**src/rtl/mul_div_unit.sv**
```systemverilog
// Iterative 32-bit multiply/divide unit with HI/LO registers.
// One radix-2 step per cycle over 32 cycles; sign fix-up applied on the final step.
module mul_div_unit (
  input  logic        clk,
  input  logic        rst_n,
  input  logic        start,
  input  logic [1:0]  op,
  input  logic [31:0] src_a,
  input  logic [31:0] src_b,
  input  logic        abort,
  input  logic        hi_we,
  input  logic        lo_we,
  input  logic [31:0] wdata,
  output logic        busy,
  output logic        done,
  output logic [31:0] hi,
  output logic [31:0] lo
);

  typedef enum logic [1:0] {IDLE, CALC, DONE} state_t;

  state_t      state_q, state_d;
  logic [4:0]  cnt_q;
  logic        is_div_q, neg_res_q, neg_rem_q;
  logic [31:0] m_q, acc_hi_q, acc_lo_q, hi_q, lo_q;

  logic        sgn, a_neg, b_neg, last;
  logic [31:0] a_mag, b_mag;
  logic [32:0] sum;
  logic [33:0] diff;
  logic [31:0] step_hi, step_lo;
  logic [63:0] prod, prod_s;
  logic [31:0] quot_s, rem_s;

  assign sgn   = ~op[0];
  assign a_neg = sgn & src_a[31];
  assign b_neg = sgn & src_b[31];
  assign a_mag = a_neg ? (~src_a + 32'd1) : src_a;
  assign b_mag = b_neg ? (~src_b + 32'd1) : src_b;
  assign last  = (state_q == CALC) && (cnt_q == 5'd31);

  // Multiply: {acc_hi,acc_lo} shift right with add. Divide: acc_hi = partial remainder, acc_lo = dividend/quotient.
  always_comb begin
    sum  = {1'b0, acc_hi_q} + (acc_lo_q[0] ? {1'b0, m_q} : 33'd0);
    diff = {1'b0, acc_hi_q, acc_lo_q[31]} - {2'b00, m_q};
    if (is_div_q) begin
      if (!diff[33]) begin
        step_hi = diff[31:0];
        step_lo = {acc_lo_q[30:0], 1'b1};
      end else begin
        step_hi = {acc_hi_q[30:0], acc_lo_q[31]};
        step_lo = {acc_lo_q[30:0], 1'b0};
      end
    end else begin
      step_hi = sum[32:1];
      step_lo = {sum[0], acc_lo_q[31:1]};
    end
  end

  assign prod   = {step_hi, step_lo};
  assign prod_s = neg_res_q ? (~prod + 64'd1) : prod;
  assign quot_s = neg_res_q ? (~step_lo + 32'd1) : step_lo;
  assign rem_s  = neg_rem_q ? (~step_hi + 32'd1) : step_hi;

  always_ff @(posedge clk or negedge rst_n) begin
    if (!rst_n) state_q <= IDLE;
    else        state_q <= state_d;
  end

  always_comb begin
    state_d = state_q;
    case (state_q)
      IDLE:    if (start) state_d = CALC;
      CALC:    if (abort) state_d = IDLE;
               else if (cnt_q == 5'd31) state_d = DONE;
      DONE:    state_d = IDLE;
      default: state_d = IDLE;
    endcase
  end

  // Divide by zero needs no special case: restoring division yields an all-ones
  // quotient and remainder = |dividend|; quotient negation is suppressed and the
  // remainder sign restores the original dividend.
  always_ff @(posedge clk or negedge rst_n) begin
    if (!rst_n) begin
      cnt_q     <= 5'd0;
      is_div_q  <= 1'b0;
      neg_res_q <= 1'b0;
      neg_rem_q <= 1'b0;
      m_q       <= 32'd0;
      acc_hi_q  <= 32'd0;
      acc_lo_q  <= 32'd0;
    end else if (state_q == IDLE && start) begin
      cnt_q     <= 5'd0;
      is_div_q  <= op[1];
      neg_res_q <= (a_neg ^ b_neg) & (~op[1] | (|src_b));
      neg_rem_q <= a_neg;
      m_q       <= op[1] ? b_mag : a_mag;
      acc_hi_q  <= 32'd0;
      acc_lo_q  <= op[1] ? a_mag : b_mag;
    end else if (state_q == CALC) begin
      cnt_q    <= cnt_q + 5'd1;
      acc_hi_q <= step_hi;
      acc_lo_q <= step_lo;
    end
  end

  always_ff @(posedge clk or negedge rst_n) begin
    if (!rst_n) begin
      hi_q <= 32'd0;
      lo_q <= 32'd0;
    end else if (state_q == IDLE) begin
      if (hi_we) hi_q <= wdata;
      if (lo_we) lo_q <= wdata;
    end else if (last && !abort) begin
      hi_q <= is_div_q ? rem_s  : prod_s[63:32];
      lo_q <= is_div_q ? quot_s : prod_s[31:0];
    end
  end

  assign busy = (state_q != IDLE);
  assign done = (state_q == DONE);
  assign hi   = hi_q;
  assign lo   = lo_q;

endmodule

```
**config.mk**
```make
export PLATFORM = ihp-sg13g2
export DESIGN_NAME = mul_div_unit
export DESIGN_NICKNAME = d
export VERILOG_FILES = /design/src/rtl/mul_div_unit.sv
export SDC_FILE = /design/constraint.sdc
export NUM_CORES = 1
export LEC_CHECK = 0
export BUFFER_PORTS_ARGS = -buffer_cell sg13g2_buf_4
export CORE_MARGIN = 20
export CORE_UTILIZATION = 50
export CTS_BUF_LIST = sg13g2_buf_8
export DETAILED_ROUTE_END_ITERATION = 8
export PLACE_DENSITY_LB_ADDON = 0.1
export SLEW_MARGIN = 20
export SYNTH_ARGS = -nofsm -noshare
export SYNTH_HDL_FRONTEND = slang
export SYNTH_SLANG_ARGS = --single-unit
```
**constraint.sdc**
```tcl
create_clock -name clk -period 3.8 [get_ports clk]
set_input_delay 0.38 -clock clk [delete_from_list [all_inputs] [get_ports clk]]
set_output_delay 0.38 -clock clk [all_outputs]
set_load 0.02 [all_outputs]
```
==> flow_summary.ini <==
[outcome]
outcome = finished, violations left
violations = fanout limit

[synthesis]
yosysTopAreaCell = dfrbpq_1
yosys_warnings = 1
yosys.area.top_type_share_pct = 24.40
syn-num-nets = 2804
ys_ff_latch = 170
synth.area.top_cells = dfrbpq_1, o21ai_1, nand2_1
synthCells = 2700
synth_area_per_cell_um2 = 12.64
synth-main-ff-cell = dfrbpq_1
synthDistinctLibCells = 39
syn_area_um2 = 34130
synth_seq_area_share_pct = 24.40

[route]
wirelength_um = 96530
metal3_length_um = 45080
avgRoutedWirePerCell_um = 33.52
drt_iter0_drc = 1411
first_pass_iters = 5
dr_wl_metal4_um = 5421
via_per_inst = 6.958
drc = 0
antenna_left = 0
routed.top_layer = Metal5
vias = 20040
wl_metal2_um = 45790

[setup_path]
slowest_stage = a221oi_1
cpLargestDelayFamily = simple AND/OR/NAND/NOR gates
critPathKind = reg2reg
crit_cells = 17
crit_required_ns = 3.97
r2r-start = acc_hi_q[18]
crit_top_cell = nand4_1
crit_path_end_kind = flop
path_cells = nand2b_1 > a21oi_1 > nor2_1 > nand4_1 > a221oi_1 > and3_2 > buf_2 > buf_2 > buf_1 > o21ai_1 > nand4_1 > nand4_1 > nor4_2 > nand4_1 > a22oi_1 > xor2_1 > a221oi_1
max_stage_delay_ns = 0.49
rr_worst_depth = 17
critPathMaxFanout = 8
r2r_end = hi[31]
critPathLaunchType = flop
r2r_setup_slack_ns = 0.26
path_buf_inv = 3
worstPathArrival_ns = 3.71

[clocking]
htreeDepth = 5
clkSinkCount = 170
clk_pin_slew_worst_paths_ns = 0.04
cts.path.max_buffers = 3
root_buffer = buf_8
cts_buffers = 49
clk_latency_ns = 0.33
cts-resized-gates = 0
cts_tree = done

[global_route]
grt-ovfl-total = 0
grt_usage_pct = 13.76
grt_pass1_vias = 19670
grt_max_degree = 17
grt_pass1_wl_um = 143400
antenna_found_initial = 0

[placed_design]
port_buffers = 169
dpl_cell_area_um2 = 35190
place_inst = 2820
hpwl_um = 81610
pre_cts_ws_ns = 0.2699
gp_congestion = 0.5848

[run]
drv_cap = 0

[timing]
max_freq_mhz = 282.7
fin_ws_ns = 0.2632
min_period_over_period_pct = 93.07
drv_fanout = 1
finalSetupTns_ns = 0
setup_violations = 0
clock_skew_ns = 0.02162
hold_viol_final = 0
maxSlewHeadroom_pct = 76.18
worstMarginPinSlew_ns = 0.5974
rsz0062_at_grt = no
period_needed_ns = 3.537
slew_viol_final = 0

[die]
rows = 68
n_tap_cell = 0
io-pin-count = 170
die-area_um2 = 90770
core_area_um2 = 66990
die_w_um = 301.3
die_y_um = 301.3
start_util_pct = 50.95

[layout]
n_antenna_cell = 0
layout_common_cells = nand2_1, o21ai_1, buf_1, a21oi_1, nor2_1
nFillCells = 3973
final_area_um2 = 36430
layout_commonest_cell = nand2_1
nets = 2976
instances_no_fill = 2880
syn2layout_area_growth_pct = 6.719
drive_above_1_share_pct = 9.583

[min_path]
hp-class = in2async

[power]
ir_drop_v = 0.009086
p_leak_nw = 2083
p_per_area_nw_per_um2 = 338.2
[worst reg2reg max path, delay by kind of cell (launching register included)]
family / cells / stage delay (ns)
buf+inv: 3 / 0.43
flops: 1 / 0.25
compound gates: 5 / 1.01
simple gates: 8 / 1.61
xor+xnor: 1 / 0.09
[registers in the layout, summed over array words and instances (netlist names)]
| register | cells |
|---|---|
| m_q | 32 |
| is_div_q | 1 |
| neg_rem_q | 1 |
| hi | 32 |
| acc_lo_q | 32 |
| neg_res_q | 1 |
| lo | 32 |
| acc_hi_q | 32 |
| state_q | 2 |
| cnt_q | 5 |
[cells in the mapped netlist, drive strengths merged (58+ instances only)]
library cell / n
a21o: 59
a21oi: 215
a221oi: 60
and2: 69
buf: 345
dfrbpq: 170
inv: 85
mux2: 115
nand2: 327
nand2b: 63
nand3: 107
nor2: 200
nor2b: 58
nor3: 61
o21ai: 301
xnor2: 117
xor2: 89
[final cells by class]
class | count | area (um2) | area share (%)
Multi-Input combinational cell | 2100 | 21710 | 59.60
Sequential cell | 170 | 8328 | 22.86
Clock inverter | 10 | 54.43 | 0.1494
Timing Repair Buffer | 466 | 4707 | 12.92
Inverter | 85 | 469.9 | 1.290
Clock buffer | 49 | 1156 | 3.173
[layer usage]
| metal | vias up | GRT usage (%) |
|---|---|---|
| Metal3 | 845 | 23.17 |
| Metal4 | 22 | 0.4215 |
| Metal5 | - | 0 |
| Metal2 | 9469 | 32.36 |
| Metal1 | 9702 | - |
[report_power, final]
group / switching, mW / internal [mW]
Combinational: 4.28 / 2.72
Clock: 0.600 / 0.953
Sequential: 0.482 / 3.29
Total: 5.36 / 6.96
[logic make-up after synthesis]
family / count (synthesis) / synth area share [%]
DFF: 170 / 24.40
AOI/OAI and AO/OA: 686 / 20.24
muxes: 115 / 6.113
buffers and inverters: 430 / 11.99
xor gates and xnor gates: 206 / 8.761
and+or+nand+nor: 1093 / 28.49
[worst max-delay path by stage]
stage | from | end | slack (ns)
4_1_cts | m_q[1] | hi[25] | 0.24
3_5_place_dp | m_q[1] | hi[25] | 0.27
5_1_grt | acc_hi_q[21] | hi[25] | 0.06
6_report | acc_hi_q[18] | hi[31] | 0.26
3_3_place_gp | m_q[1] | hi[25] | 0.25
2_1_floorplan | src_a[0] | acc_lo_q[30] | 0.99
[timing repair]
action / CTS / global route
setup endpoints to repair: 0 / 2
setup buffers: 0 / 1
hold buffers: 0 / 0
[metrics by stage]
step | hold WS [ns] | utilization, % | power [mW]
floorplan | 0.3080 | - | 8.919
finish | 0.2758 | 54.37 | 12.32
CTS | 0.2208 | 54.34 | 12.19
global route | 0.2188 | 54.37 | 13.05
detailed placement | 0.2767 | 52.53 | 10.62
global placement | 0.2725 | 52.53 | 10.55
No activity file was read; power rests on OpenSTA's default activity.
